File: src/rtl/apb_timer8_prescaled_if.sv
// APB slave bus bundle for apb_timer8_prescaled.
// Handshake: the master raises psel for the setup phase, then psel & penable
// for the access phase. The slave answers with pready in that same cycle
// (zero wait states), so every cycle with psel & penable high is one complete
// transfer. Holding both high for several cycles gives back-to-back transfers.
// pready is low whenever no access phase is in progress.
interface apb_timer8_prescaled_if #(
   parameter int DATA_WIDTH = 8,
   parameter int ADDR_WIDTH = 3
);
   logic                  psel;
   logic                  penable;
   logic                  pwrite;
   logic [ADDR_WIDTH-1:0] paddr;
   logic [DATA_WIDTH-1:0] pwdata;
   logic [DATA_WIDTH-1:0] prdata;
   logic                  pready;
   logic                  pslverr;

   modport master (
      output psel, penable, pwrite, paddr, pwdata,
      input  prdata, pready, pslverr
   );

   modport slave (
      input  psel, penable, pwrite, paddr, pwdata,
      output prdata, pready, pslverr
   );
endinterface

File: src/rtl/apb_timer8_prescaled.sv
// 8-bit up/down timer with an APB register interface and a free-running
// prescaler (pclk/2, /4, /8, /16).
// Registers: 0 TCNT (ro), 1 TSR (w1c flags), 2 TDR (reload), 3 TCR (control).
// Optional macro TMR_PSLVERR_EN: when defined, writes to TCNT and any access
// to addresses 4..7 raise pslverr and have no effect.
module apb_timer8_prescaled #(
   parameter int DATA_WIDTH  = 8,
   parameter int ADDR_WIDTH  = 3,
   parameter int PRESC_WIDTH = 4
) (
   input  logic                 pclk,
   input  logic                 preset_n,
   apb_timer8_prescaled_if.slave apb,
   output logic                 TMR_OVF,
   output logic                 TMR_UDF
);
   localparam logic [ADDR_WIDTH-1:0] ADDR_TCNT = ADDR_WIDTH'(0);
   localparam logic [ADDR_WIDTH-1:0] ADDR_TSR  = ADDR_WIDTH'(1);
   localparam logic [ADDR_WIDTH-1:0] ADDR_TDR  = ADDR_WIDTH'(2);
   localparam logic [ADDR_WIDTH-1:0] ADDR_TCR  = ADDR_WIDTH'(3);
   localparam logic [ADDR_WIDTH-1:0] ADDR_LAST = ADDR_WIDTH'(3);
   // Writable TCR bits: LOAD(7), DOWN(5), EN(4), CKS(1:0).
   localparam logic [DATA_WIDTH-1:0] TCR_MASK  = DATA_WIDTH'(8'hB3);

   logic [PRESC_WIDTH-1:0] pre;
   logic [PRESC_WIDTH-1:0] tick;
   logic [DATA_WIDTH-1:0]  tcnt;
   logic [DATA_WIDTH-1:0]  tdr;
   logic [DATA_WIDTH-1:0]  tcr;
   logic                   ovf;
   logic                   udf;

   logic       access;
   logic       access_err;
   logic       wr_ok;
   logic       tcr_load;
   logic       tcr_down;
   logic       tcr_en;
   logic [1:0] tcr_cks;
   logic       step;
   logic       wrap_up;
   logic       wrap_dn;
   logic       clr_ovf;
   logic       clr_udf;

   assign access = apb.psel & apb.penable;

`ifdef TMR_PSLVERR_EN
   assign access_err = access & ((apb.paddr > ADDR_LAST) |
                                 (apb.pwrite & (apb.paddr == ADDR_TCNT)));
`else
   assign access_err = 1'b0;
`endif

   assign apb.pready  = access;
   assign apb.pslverr = access_err;
   assign wr_ok       = access & apb.pwrite & ~access_err;

   assign tcr_load = tcr[7];
   assign tcr_down = tcr[5];
   assign tcr_en   = tcr[4];
   assign tcr_cks  = tcr[1:0];

   // Free-running prescaler; bit k is the divided clock clk_k.
   always_ff @(posedge pclk) begin
      if (!preset_n) pre <= '0;
      else           pre <= pre + PRESC_WIDTH'(1);
   end

   // tick[k] marks the cycle just before clk_k rises: pre[k] low, lower bits all ones.
   always_comb begin
      tick = '0;
      for (int k = 0; k < PRESC_WIDTH; k++) begin
         logic t;
         t = ~pre[k];
         for (int j = 0; j < k; j++) t = t & pre[j];
         tick[k] = t;
      end
   end

   assign step    = tcr_en & tick[tcr_cks] & ~tcr_load;
   assign wrap_up = step & ~tcr_down & (tcnt == '1);
   assign wrap_dn = step &  tcr_down & (tcnt == '0);
   assign clr_ovf = wr_ok & (apb.paddr == ADDR_TSR) & apb.pwdata[0];
   assign clr_udf = wr_ok & (apb.paddr == ADDR_TSR) & apb.pwdata[1];

   // Counter: LOAD copies TDR every cycle and blocks counting; otherwise step on the selected tick.
   always_ff @(posedge pclk) begin
      if (!preset_n)     tcnt <= '0;
      else if (tcr_load) tcnt <= tdr;
      else if (step)     tcnt <= tcr_down ? tcnt - DATA_WIDTH'(1) : tcnt + DATA_WIDTH'(1);
   end

   // Reload and control registers written from the bus.
   always_ff @(posedge pclk) begin
      if (!preset_n) begin
         tdr <= '0;
         tcr <= '0;
      end else begin
         if (wr_ok && apb.paddr == ADDR_TDR) tdr <= apb.pwdata;
         if (wr_ok && apb.paddr == ADDR_TCR) tcr <= apb.pwdata & TCR_MASK;
      end
   end

   // Sticky wrap flags; a wrap in the same cycle as a clear keeps the flag set.
   always_ff @(posedge pclk) begin
      if (!preset_n) begin
         ovf <= 1'b0;
         udf <= 1'b0;
      end else begin
         ovf <= wrap_up | (ovf & ~clr_ovf);
         udf <= wrap_dn | (udf & ~clr_udf);
      end
   end

   assign TMR_OVF = ovf;
   assign TMR_UDF = udf;

   // Read mux: data only during a selected read, zero otherwise.
   always_comb begin
      apb.prdata = '0;
      if (apb.psel && !apb.pwrite && !access_err) begin
         case (apb.paddr)
            ADDR_TCNT: apb.prdata = tcnt;
            ADDR_TSR:  apb.prdata = {{(DATA_WIDTH-2){1'b0}}, udf, ovf};
            ADDR_TDR:  apb.prdata = tdr;
            ADDR_TCR:  apb.prdata = tcr;
            default:   apb.prdata = '0;
         endcase
      end
   end
endmodule

File: src/flat_wrapper.sv
// flat-port wrapper written by rule: the top's interface ports become plain ports
module apb_timer8_prescaled_flat 
#(
   parameter int DATA_WIDTH  = 8,
   parameter int ADDR_WIDTH  = 3,
   parameter int PRESC_WIDTH = 4
)
  (pclk, preset_n, TMR_OVF, TMR_UDF, apb_psel, apb_penable, apb_pwrite, apb_paddr, apb_pwdata, apb_prdata, apb_pready, apb_pslverr);
  apb_timer8_prescaled_if #(.DATA_WIDTH(DATA_WIDTH), .ADDR_WIDTH(ADDR_WIDTH)) apb_i ();
  input  logic pclk;
  input  logic preset_n;
  output logic TMR_OVF;
  output logic TMR_UDF;
  input wire logic [$bits(apb_i.psel)-1:0] apb_psel;
  input wire logic [$bits(apb_i.penable)-1:0] apb_penable;
  input wire logic [$bits(apb_i.pwrite)-1:0] apb_pwrite;
  input wire logic [$bits(apb_i.paddr)-1:0] apb_paddr;
  input wire logic [$bits(apb_i.pwdata)-1:0] apb_pwdata;
  output wire logic [$bits(apb_i.prdata)-1:0] apb_prdata;
  output wire logic [$bits(apb_i.pready)-1:0] apb_pready;
  output wire logic [$bits(apb_i.pslverr)-1:0] apb_pslverr;
  assign apb_i.psel = apb_psel;
  assign apb_i.penable = apb_penable;
  assign apb_i.pwrite = apb_pwrite;
  assign apb_i.paddr = apb_paddr;
  assign apb_i.pwdata = apb_pwdata;
  assign apb_prdata = apb_i.prdata;
  assign apb_pready = apb_i.pready;
  assign apb_pslverr = apb_i.pslverr;
  apb_timer8_prescaled #(.DATA_WIDTH(DATA_WIDTH), .ADDR_WIDTH(ADDR_WIDTH), .PRESC_WIDTH(PRESC_WIDTH)) u_core (.pclk(pclk), .preset_n(preset_n), .apb(apb_i), .TMR_OVF(TMR_OVF), .TMR_UDF(TMR_UDF));
endmodule
File: config.mk
export PLATFORM = ihp-sg13g2
export DESIGN_NAME = apb_timer8_prescaled_flat
export DESIGN_NICKNAME = d
export VERILOG_FILES = /design/src/rtl/apb_timer8_prescaled_if.sv /design/src/rtl/apb_timer8_prescaled.sv /design/src/flat_wrapper.sv
export SDC_FILE = /design/constraint.sdc
export NUM_CORES = 1
export LEC_CHECK = 0
export ABC_AREA = 0
export CAP_MARGIN = 15
export CORE_MARGIN = 22
export CORE_UTILIZATION = 50
export DETAILED_ROUTE_END_ITERATION = 6
export DONT_BUFFER_PORTS = 1
export GPL_TIMING_DRIVEN = 0
export PLACE_DENSITY = 0.69
export SLEW_MARGIN = 30
export SYNTH_ARGS = -nofsm -noshare
export SYNTH_HDL_FRONTEND = slang
export SYNTH_SLANG_ARGS = --single-unit
File: constraint.sdc
create_clock -name pclk -period 1.1 [get_ports pclk]
set_input_delay 0.055 -clock pclk [delete_from_list [all_inputs] [get_ports pclk]]
set_output_delay 0.055 -clock pclk [all_outputs]
set_load 0.02 [all_outputs]
==> metrics, run 1 <==
status finished with violations; failing checks setup timing; Vias/cell 6.10; antenna viol nets, final 0; placed instance area 3520 sq um; die area 15,500 sq um; synth warn 1; aggregate global routing overflow 0; max-fanout violation count 0; Fill cells 350; worst hold slack 34.8 ps; number of hold violations in the final report 0; Slew headroom 0.859; Layout Skew 2.99 ps; Mapped Cells 218; iteration-0 DRC count of the detailed router 88; Setup WS post-layout -46.7 ps; P_int 1.60 mW; CTS root buf buf_4; Setup crit end kind flop; fin nets 301; die width 125 um; RSZ-0062 raised after global routing yes; Design Area, Final 3990 sq um; Peak VDD IR 4.53 mV; first-pass GRT wire length 11,100 um; sequential fraction of the synthesis area 0.407; CTS clock-pin slew for the worst setup and hold paths 50 ps; CTS Buffer Depth 2; drt total wl 6970 um; Final Cycle Share 1.04; Cell Pwr Density 478 nW/um^2; Setup violations, final 8; DP Worst Slack -350 ps; largest net degree at the start of global routing 9; drt drc 0; ANT cells 0; r2r worst-path depth 9; Avg Cell Area, Syn 14.9 sq um; htree depth 2; vias in the first global route 1,746; WL/cell 24.5 um; Leak 167 nW; max-slew violation count 0; Worst Path Arrival 1220 ps; TritonCTS clock tree done; Initial Util 0.511; clock period minus final worst setup slack 1150 ps; Hold/Removal Path Class primary input to flop; total power 1.91 mW; Net Sw Power 0.303 mW; Seq pwr share 0.709; TritonCTS Buffers 5; tapcells inserted 0; post-synth cell types 36; clock share of power 0.200; Hold Path Cell Cnt 2; area grow syn2layout 22.6%; Comb power frac 0.092; Port Buffer Count 0; CP Max Fanout 8; antenna violations before repair 0; max capacitance violation total 0; CP Launch Type flop; synthesized cell area 3250 sq um; Ports 28; Die H 125 um; Crit Path Category flop to flop; fin util 0.627; Total GRT Usage 0.0651; dpl hpwl 5200 um; switch share 0.159; ratio of cells with drive above 1 in the final layout 0.134; RePlAce Congestion 0.549; via count 1,731; Final Non-Filler Cells 284; placed cells 255; Max Freq 872 MHz; setup TNS -223 ps; Cell Rows 21; Yosys reg bits 27; Clock Sinks 27; first-pass detailed-route iteration total 4; core box area 6360 sq um; Worst-Margin Slew 354 ps; Clock Latency Late Sink 200 ps; CP Data Required Time 1180 ps
-- flip-flops by register name, indices dropped and copies added, names as in the netlist --
signal / cells
u_core.tdr: 8
u_core.TMR_UDF: 1
u_core.tcr: 5
u_core.pre: 4
u_core.tcnt: 8
u_core.TMR_OVF: 1
-- power groups by stage --
stage / sequential [mW] / combinational [mW] / clock, mW
3_3_place_gp: 1.37 / 0.108 / 0
2_1_floorplan: 1.37 / 0.0903 / 0
4_1_cts: 1.35 / 0.171 / 0.393
5_1_grt: 1.35 / 0.189 / 0.433
6_report: 1.35 / 0.175 / 0.381
3_5_place_dp: 1.37 / 0.116 / 0
-- area by class of cell --
class	count	area [sq um]	share of cell area
Multi-Input combinational cell	161	1690	0.423
Buffer	15	201	0.0505
Timing Repair Buffer	34	412	0.103
Tie cell	28	203	0.0509
Clock inverter	1	5.44	0.00136
Clock buffer	5	72.6	0.0182
Inverter	13	70.8	0.0177
Sequential cell	27	1340	0.335
-- cell usage after synthesis, drive strengths merged --
master       number  share of area
nor2b             5          0.016
nor4              1         0.0033
nand4             4          0.013
and4              7          0.031
a221oi            1         0.0045
buf              14          0.051
dlygate4sd1       1         0.0045
nor3              7          0.020
and2              3         0.0089
xnor2             1         0.0045
tielo             1         0.0022
a21oi            19          0.053
xor2              3          0.013
nand2            19          0.042
and3              2         0.0078
nand3b            2         0.0078
or2               1         0.0028
dfrbpq           27           0.41
inv              13          0.022
a21o              3          0.012
o21ai            25          0.070
tiehi             1         0.0022
a22oi             4          0.013
mux4              2          0.023
nor2             22          0.051
or4               9          0.040
nand3             7          0.020
nand2b            9          0.025
mux2              5          0.029
-- logic make-up after synthesis --
group,share of synthesized area
AND/OR/NAND/NOR,0.289
multiplexers,0.0524
flip-flops,0.407
XOR/XNOR,0.0178
other,0.00446
buffers and inverters,0.0770
AO/OA/AOI/OAI,0.152
-- cell usage in the layout (no fill, tap or decap), drive strengths merged --
| master | n |
|---|---|
| buf | 45 |
| tiehi | 27 |
| dfrbpq | 27 |
| o21ai | 25 |
| nor2 | 22 |
| a21oi | 19 |
| nand2 | 19 |
| inv | 14 |
| nand2b | 9 |
| or4 | 9 |
| dlygate4sd3 | 8 |
| and4 | 7 |
| nand3 | 7 |
| nor3 | 7 |
| nor2b | 5 |
| mux2 | 5 |
| a22oi | 4 |
| nand4 | 4 |
| a21o | 3 |
| xor2 | 3 |
| and2 | 3 |
| mux4 | 2 |
| and3 | 2 |
| nand3b | 2 |
| or2 | 1 |
| a221oi | 1 |
| dlygate4sd1 | 1 |
| nor4 | 1 |
| xnor2 | 1 |
| tielo | 1 |
-- layer usage --
metal	share of wire	track usage	routed length, um
Metal5	0	0	0
Metal4	0.048	0	336
Metal3	0.43	0.102	3020
Metal2	0.52	0.167	3610
-- worst max-delay path, cell delays in order (launching register included) --
cell and delay, ps:
dfrbpq_2 210, nand2_2 60, o21ai_1 100, a221oi_1 100, buf_4 100, buf_8 80, buf_16 70, buf_16 70
o21ai_1 80, and4_1 160
-- path summary, 6_finish.rpt --
path | startpoint | endpoint | slack [ps]
min reg2reg | u_core.pre[0]$_SDFF_PN0_ | u_core.pre[0]$_SDFF_PN0_ | 310
max | u_core.tcr[1]$_SDFFE_PN0P_ | u_core.tcnt[1]$_SDFFE_PN0P_ | -50
min | preset_n | u_core.tcnt[5]$_SDFFE_PN0P_ | 30
max reg2reg | u_core.tcr[1]$_SDFFE_PN0P_ | u_core.tcnt[1]$_SDFFE_PN0P_ | -50
-- what timing repair did --
| item | CTS | global route |
|---|---|---|
| hold buffers | 8 | 0 |
| resized for setup | 20 | 3 |
| hold endpoints to repair | 13 | 0 |
| endpoints found under the setup margin | 11 | 12 |
| setup buffers | 12 | 3 |
| pin swaps | 18 | 9 |
Note: power is estimated with default switching activity, not from simulation.
==> run 2: changes to the inputs <==
CORE_UTILIZATION = 57   (was 50)
PLACE_DENSITY = 0.88   (was 0.69)
==> run 2 against run 1 <==
Net effect: the flow still finishes with violations (setup timing); routed wire length rose by 4.7%; final cell count fell by 1.4%; total power up 0.32%; sequential cell count unchanged; critical endpoint is now u_core.tcnt[7]$_SDFFE_PN0P_; largest power group unchanged; highest routed layer unchanged.
==> metrics, run 2 (synthesis results as in run 1) <==
max-fanout violation count 0 (unchanged); Layout Skew 5.58 ps (+2.59 ps); Peak VDD IR 3.65 mV (-19%); CTS Buffer Depth 2 (unchanged); tapcells inserted 0 (unchanged); CTS clock-pin slew for the worst setup and hold paths 50 ps (about the same); CP Buf/Inv Count 4 (unchanged); TritonCTS clock tree done; RePlAce Congestion 0.534 (-2.7%); die area 14,300 sq um (-8.0%); Leak 115 nW (-31%); Setup WS post-layout -114 ps (-67.3 ps); Vias/cell 6.36 (+4.4%); Cell Rows 19 (-9.5%); largest net degree at the start of global routing 9 (unchanged); TritonCTS Buffers 5 (unchanged); total power 1.91 mW (+0.32%); die width 120 um (-4.1%); Worst Path Arrival 1290 ps (+70 ps); Initial Util 0.601 (+0.0898); iteration-0 DRC count of the detailed router 215 (+140%); core box area 5410 sq um (-15%); Max Freq 824 MHz (-5.5%); antenna violations before repair 0 (unchanged); Die H 120 um (-4.1%); Fill cells 238 (-32%); P_int 1.61 mW (about the same); Seq pwr share 0.707 (-0.002); Clock Latency Late Sink 200 ps (about the same); CP top delay family buffers and inverters; Final Cycle Share 1.10 (+0.0612); RSZ-0062 raised after global routing yes; number of hold violations in the final report 0 (unchanged); fin util 0.734 (+0.107); Hold/Removal Path Class primary input to flop; max incr delay on CP 220 ps (about the same); DP Worst Slack -407 ps (-57.0 ps); Crit-path slowest cell dfrbpq_2; via count 1,782 (+2.9%); clock share of power 0.198 (-0.002); first-pass GRT wire length 11,500 um (+3.4%); aggregate global routing overflow 0 (unchanged); antenna viol nets, final 0 (unchanged); first-pass detailed-route iteration total 4 (unchanged); switch share 0.161 (+0.00244); CP Launch Type flop; htree depth 2 (unchanged); commonest cells after routing, fill and taps aside tiehi, o21ai_1, buf_1; Final Non-Filler Cells 280 (-1.4%); biggest regs u_core.tcnt x8, u_core.tdr x8, u_core.tcr x5; clock period minus final worst setup slack 1210 ps (+67.3 ps); commonest non-fill, non-tap cell in the layout tiehi; Setup violations, final 10 (+2); placed cells 255 (unchanged); CP Data Required Time 1180 ps (about the same); Net Sw Power 0.309 mW (+1.9%); ratio of cells with drive above 1 in the final layout 0.136 (+0.00191); CP cell instances nand2_2, o21ai_1, a221oi_1, buf_4, buf_8, buf_16, buf_16, o21ai_1, and4_1; Worst-Margin Slew 307 ps (-47.0 ps); placed instance area 3520 sq um (unchanged); Slew headroom 0.878 (+0.0187); Cell Pwr Density 482 nW/um^2 (+0.69%); failing checks setup timing; Crit Path Category flop to flop; Clock Sinks 27 (unchanged); area grow syn2layout 22.2%; Setup crit end kind flop; max capacitance violation total 0 (unchanged); vias in the first global route 1,715 (-1.8%); CP Max Fanout 8 (unchanged); ANT cells 0 (unchanged); Ports 28 (unchanged); status finished with violations; dpl hpwl 5340 um (+2.8%); setup TNS -698 ps (-475 ps); WL/cell 26.0 um (+6.1%); Comb power frac 0.095 (+0.003); Total GRT Usage 0.0730 (+0.00788); Port Buffer Count 0 (unchanged); drt drc 0 (unchanged); fin nets 297 (-1.3%); Design Area, Final 3980 sq um (-0.36%); drt total wl 7290 um (+4.7%); CTS root buf buf_4; max-slew violation count 0 (unchanged); worst hold slack 22.8 ps (-12.0 ps)
run 2: cell types whose count changed in the layout (fill, tap and decap cells not counted):
cell      change
nor3_2        +2
buf_1         -3
a21oi_1       -1
dfrbpq_2      -2
dfrbpq_1      +2
nor3_1        -2
a21oi_2       +1
buf_2         -1
run 2: worst register-to-register path, stage by stage, from the launching register on:
cell	delay, ps
dfrbpq_2	220
nand2_2	60
o21ai_1	110
a221oi_1	110
buf_4	110
buf_8	80
buf_16	70
buf_16	70
o21ai_1	100
and4_1	180
run 2: final timing paths:
path,start,to,slack [ps],depth (start not counted)
max,u_core.tcr[1]$_SDFFE_PN0P_,u_core.tcnt[7]$_SDFFE_PN0P_,-110,9
min,preset_n,u_core.tcnt[5]$_SDFFE_PN0P_,20,2
max reg2reg,u_core.tcr[1]$_SDFFE_PN0P_,u_core.tcnt[7]$_SDFFE_PN0P_,-110,9
min reg2reg,u_core.tdr[1]$_SDFFE_PN0P_,u_core.tdr[1]$_SDFFE_PN0P_,330,2
run 2: power groups by stage:
stage          clock network [mW]  logic, mW  registers [mW]
5_1_grt                     0.416      0.195            1.35
2_1_floorplan                   0     0.0903            1.37
6_report                    0.379      0.183            1.35
3_3_place_gp                    0      0.107            1.37
3_5_place_dp                    0      0.118            1.37
4_1_cts                     0.385      0.172            1.35
run 2: repair_timing:
action / CTS / global route
hold endpoints to repair: 13 / 0
resized for setup: 17 / 8
endpoints found under the setup margin: 11 / 13
hold buffers: 8 / 0
setup buffers: 10 / 1
pin swaps: 9 / 15
run 2: layout make-up:
cell class,count,area [sq um],share of cell area
multi-input combinational,161,1710,0.429
sequential,27,1330,0.335
timing repair buffer,30,372,0.0936
buffer,15,210,0.0529
tie,28,203,0.0511
clock buffer,5,72.6,0.0183
inverter,13,70.8,0.0178
clock inverter,1,5.44,0.00137
run 2: routing by layer:
metal / wire [um] / global-route usage / vias to the layer above / part of all wire
Metal1: - / - / 892 / -
Metal2: 3850 / 0.201 / 798 / 0.53
Metal3: 2980 / 0.102 / 92 / 0.41
Metal4: 467 / 0.00202 / 0 / 0.064
Metal5: 0 / 0 / - / 0
==> run 3: changes to the inputs <==
CELL_PAD_IN_SITES_DETAIL_PLACEMENT = 2   (was unset)
CELL_PAD_IN_SITES_GLOBAL_PLACEMENT = 2   (was unset)
CORE_UTILIZATION = 36   (was 57)
PLACE_DENSITY = 0.86   (was 0.88)
==> run 3 against run 2 <==
Net effect: critical path type unchanged; the run still ends with setup timing unresolved; final cell count up 1.4%; total power up 1.0%; global-route usage down 0.75 points; critical endpoint unchanged; clock skew up 4.4 ps; via count down 2.0%; first-iteration DRC count down 41%.
==> metrics, run 3 (synthesis results as in run 1) <==
status finished with violations; failing checks setup timing; r2r worst-path depth 9 (unchanged); Worst Path Arrival 1270 ps (-20 ps); setup TNS -563 ps (+135 ps); Final Non-Filler Cells 284 (+1.4%); dpl hpwl 6530 um (+22%); CP Launch Type flop; max-fanout violation count 0 (unchanged); Reg area 1340 sq um (+0.54%); Max Freq 836 MHz (+1.5%); Hold Path Cell Cnt 3 (+1); placed instance area 3520 sq um (unchanged); clock period minus final worst setup slack 1200 ps (-18.2 ps); Port Buffer Count 0 (unchanged); biggest regs u_core.tcnt x8, u_core.tdr x8, u_core.tcr x5; commonest cells after routing, fill and taps aside buf_1, tiehi, o21ai_1; CP Launch Point u_core.pre[3]$_SDFF_PN0_; TritonCTS clock tree done; vias in the first global route 1,919 (+12%); Fill cells 567 (+140%); Ports 28 (unchanged); CP Max Fanout 8 (unchanged); RePlAce Congestion 0.491 (-8.1%); die width 139 um (+16%); largest net degree at the start of global routing 9 (unchanged); WL/cell 31.4 um (+20%); Cell Pwr Density 483 nW/um^2 (+0.38%); via count 1,746 (-2.0%); max-slew violation count 0 (unchanged); Setup crit end kind flop; die area 19,300 sq um (+35%); core box area 8580 sq um (+58%); Layout Skew 10.0 ps (+4.44 ps); Peak VDD IR 8.53 mV (+130%); htree depth 2 (unchanged); placed cells 255 (unchanged); first-pass GRT wire length 13,900 um (+20%); Setup WS post-layout -95.8 ps (+18.2 ps); drt total wl 8910 um (+22%); antenna violations before repair 0 (unchanged); DP Worst Slack -437 ps (-29.2 ps); Clock Sinks 27 (unchanged); Worst-Margin Slew 332 ps (+25.0 ps); Total GRT Usage 0.0654 (-0.00754); TritonCTS Buffers 5 (unchanged); antenna viol nets, final 0 (unchanged); FF-to-FF Start u_core.pre[3]$_SDFF_PN0_; Clock Latency Late Sink 200 ps (about the same); iteration-0 DRC count of the detailed router 126 (-41%); Cell Rows 24 (+5); Final Cycle Share 1.09 (-0.0166); RSZ-0062 raised after global routing yes; worst hold slack 75.5 ps (+52.7 ps); ratio of cells with drive above 1 in the final layout 0.137 (+0.00161); hold path start apb_pwdata[1]; Design Area, Final 4000 sq um (+0.64%); CTS clock-pin slew for the worst setup and hold paths 50 ps (about the same); Slew headroom 0.868 (-0.00996); CTS Buffer Depth 2 (unchanged); Leak 299 nW (+160%); area grow syn2layout 23.0%; Initial Util 0.379 (-0.222); drt drc 0 (unchanged); tapcells inserted 0 (unchanged); aggregate global routing overflow 0 (unchanged); max capacitance violation total 0 (unchanged); Setup violations, final 10 (unchanged); Hold/Removal Path Class primary input to flop; CP Data Required Time 1170 ps (about the same); number of hold violations in the final report 0 (unchanged); CTS root buf buf_4; Die H 139 um (+16%); fin nets 301 (+1.3%); Vias/cell 6.15 (-3.4%); total power 1.93 mW (+1.0%); Crit Path Category flop to flop; ANT cells 0 (unchanged); fin util 0.466 (-0.268); multi-input logic area 1690 sq um (-1.2%); first-pass detailed-route iteration total 4 (unchanged)
-- run 3: cell count changes in the layout (fill, tap and decap cells not counted) --
cell,change
buf_1,+4
dfrbpq_1,-4
dfrbpq_2,+4
nor3_1,+2
nor3_2,-2
a21oi_1,+1
a21oi_2,-1
buf_4,-1
buf_8,+1
-- run 3: metal layers --
metal / wire (um) / track usage
Metal5: 32 / 0
Metal4: 109 / 0
Metal3: 3680 / 0.0972
Metal2: 5090 / 0.174
-- run 3: critical path: stages (launching register included) --
cell,delay (ps)
dfrbpq_2,190
nand2b_1,80
o21ai_1,100
a221oi_1,110
buf_4,110
buf_8,80
buf_16,70
buf_16,70
o21ai_1,90
and4_1,170
-- run 3: repair_timing --
item                       4_1_cts  5_1_grt
hold endpoints to repair        13        0
setup buffers                   15        0
gates resized for setup         20        6
pin swaps                       20        6
setup endpoints to repair       11       13
hold buffers                     8        0
-- run 3: final cells by class --
class	instances	share of cell area
clock inverters	1	0.00136
clock buffers	5	0.0181
plain buffers	15	0.0526
multi-input cells	161	0.422
flip-flops and latches	27	0.335
inverters	13	0.0177
repair buffers	34	0.102
tie cells	28	0.0508
-- run 3: worst paths after layout --
path | endpoint | slack [ps]
max reg2reg | u_core.tcnt[7]$_SDFFE_PN0P_ | -100
min | u_core.TMR_UDF$_SDFF_PN0_ | 80
min reg2reg | u_core.pre[0]$_SDFF_PN0_ | 310
max | u_core.tcnt[7]$_SDFFE_PN0P_ | -100
-- run 3: power by group --
group / switching (mW) / internal, mW
clock: 0.225 / 0.172
sequential: 0.00958 / 1.34
combinational: 0.0932 / 0.0918
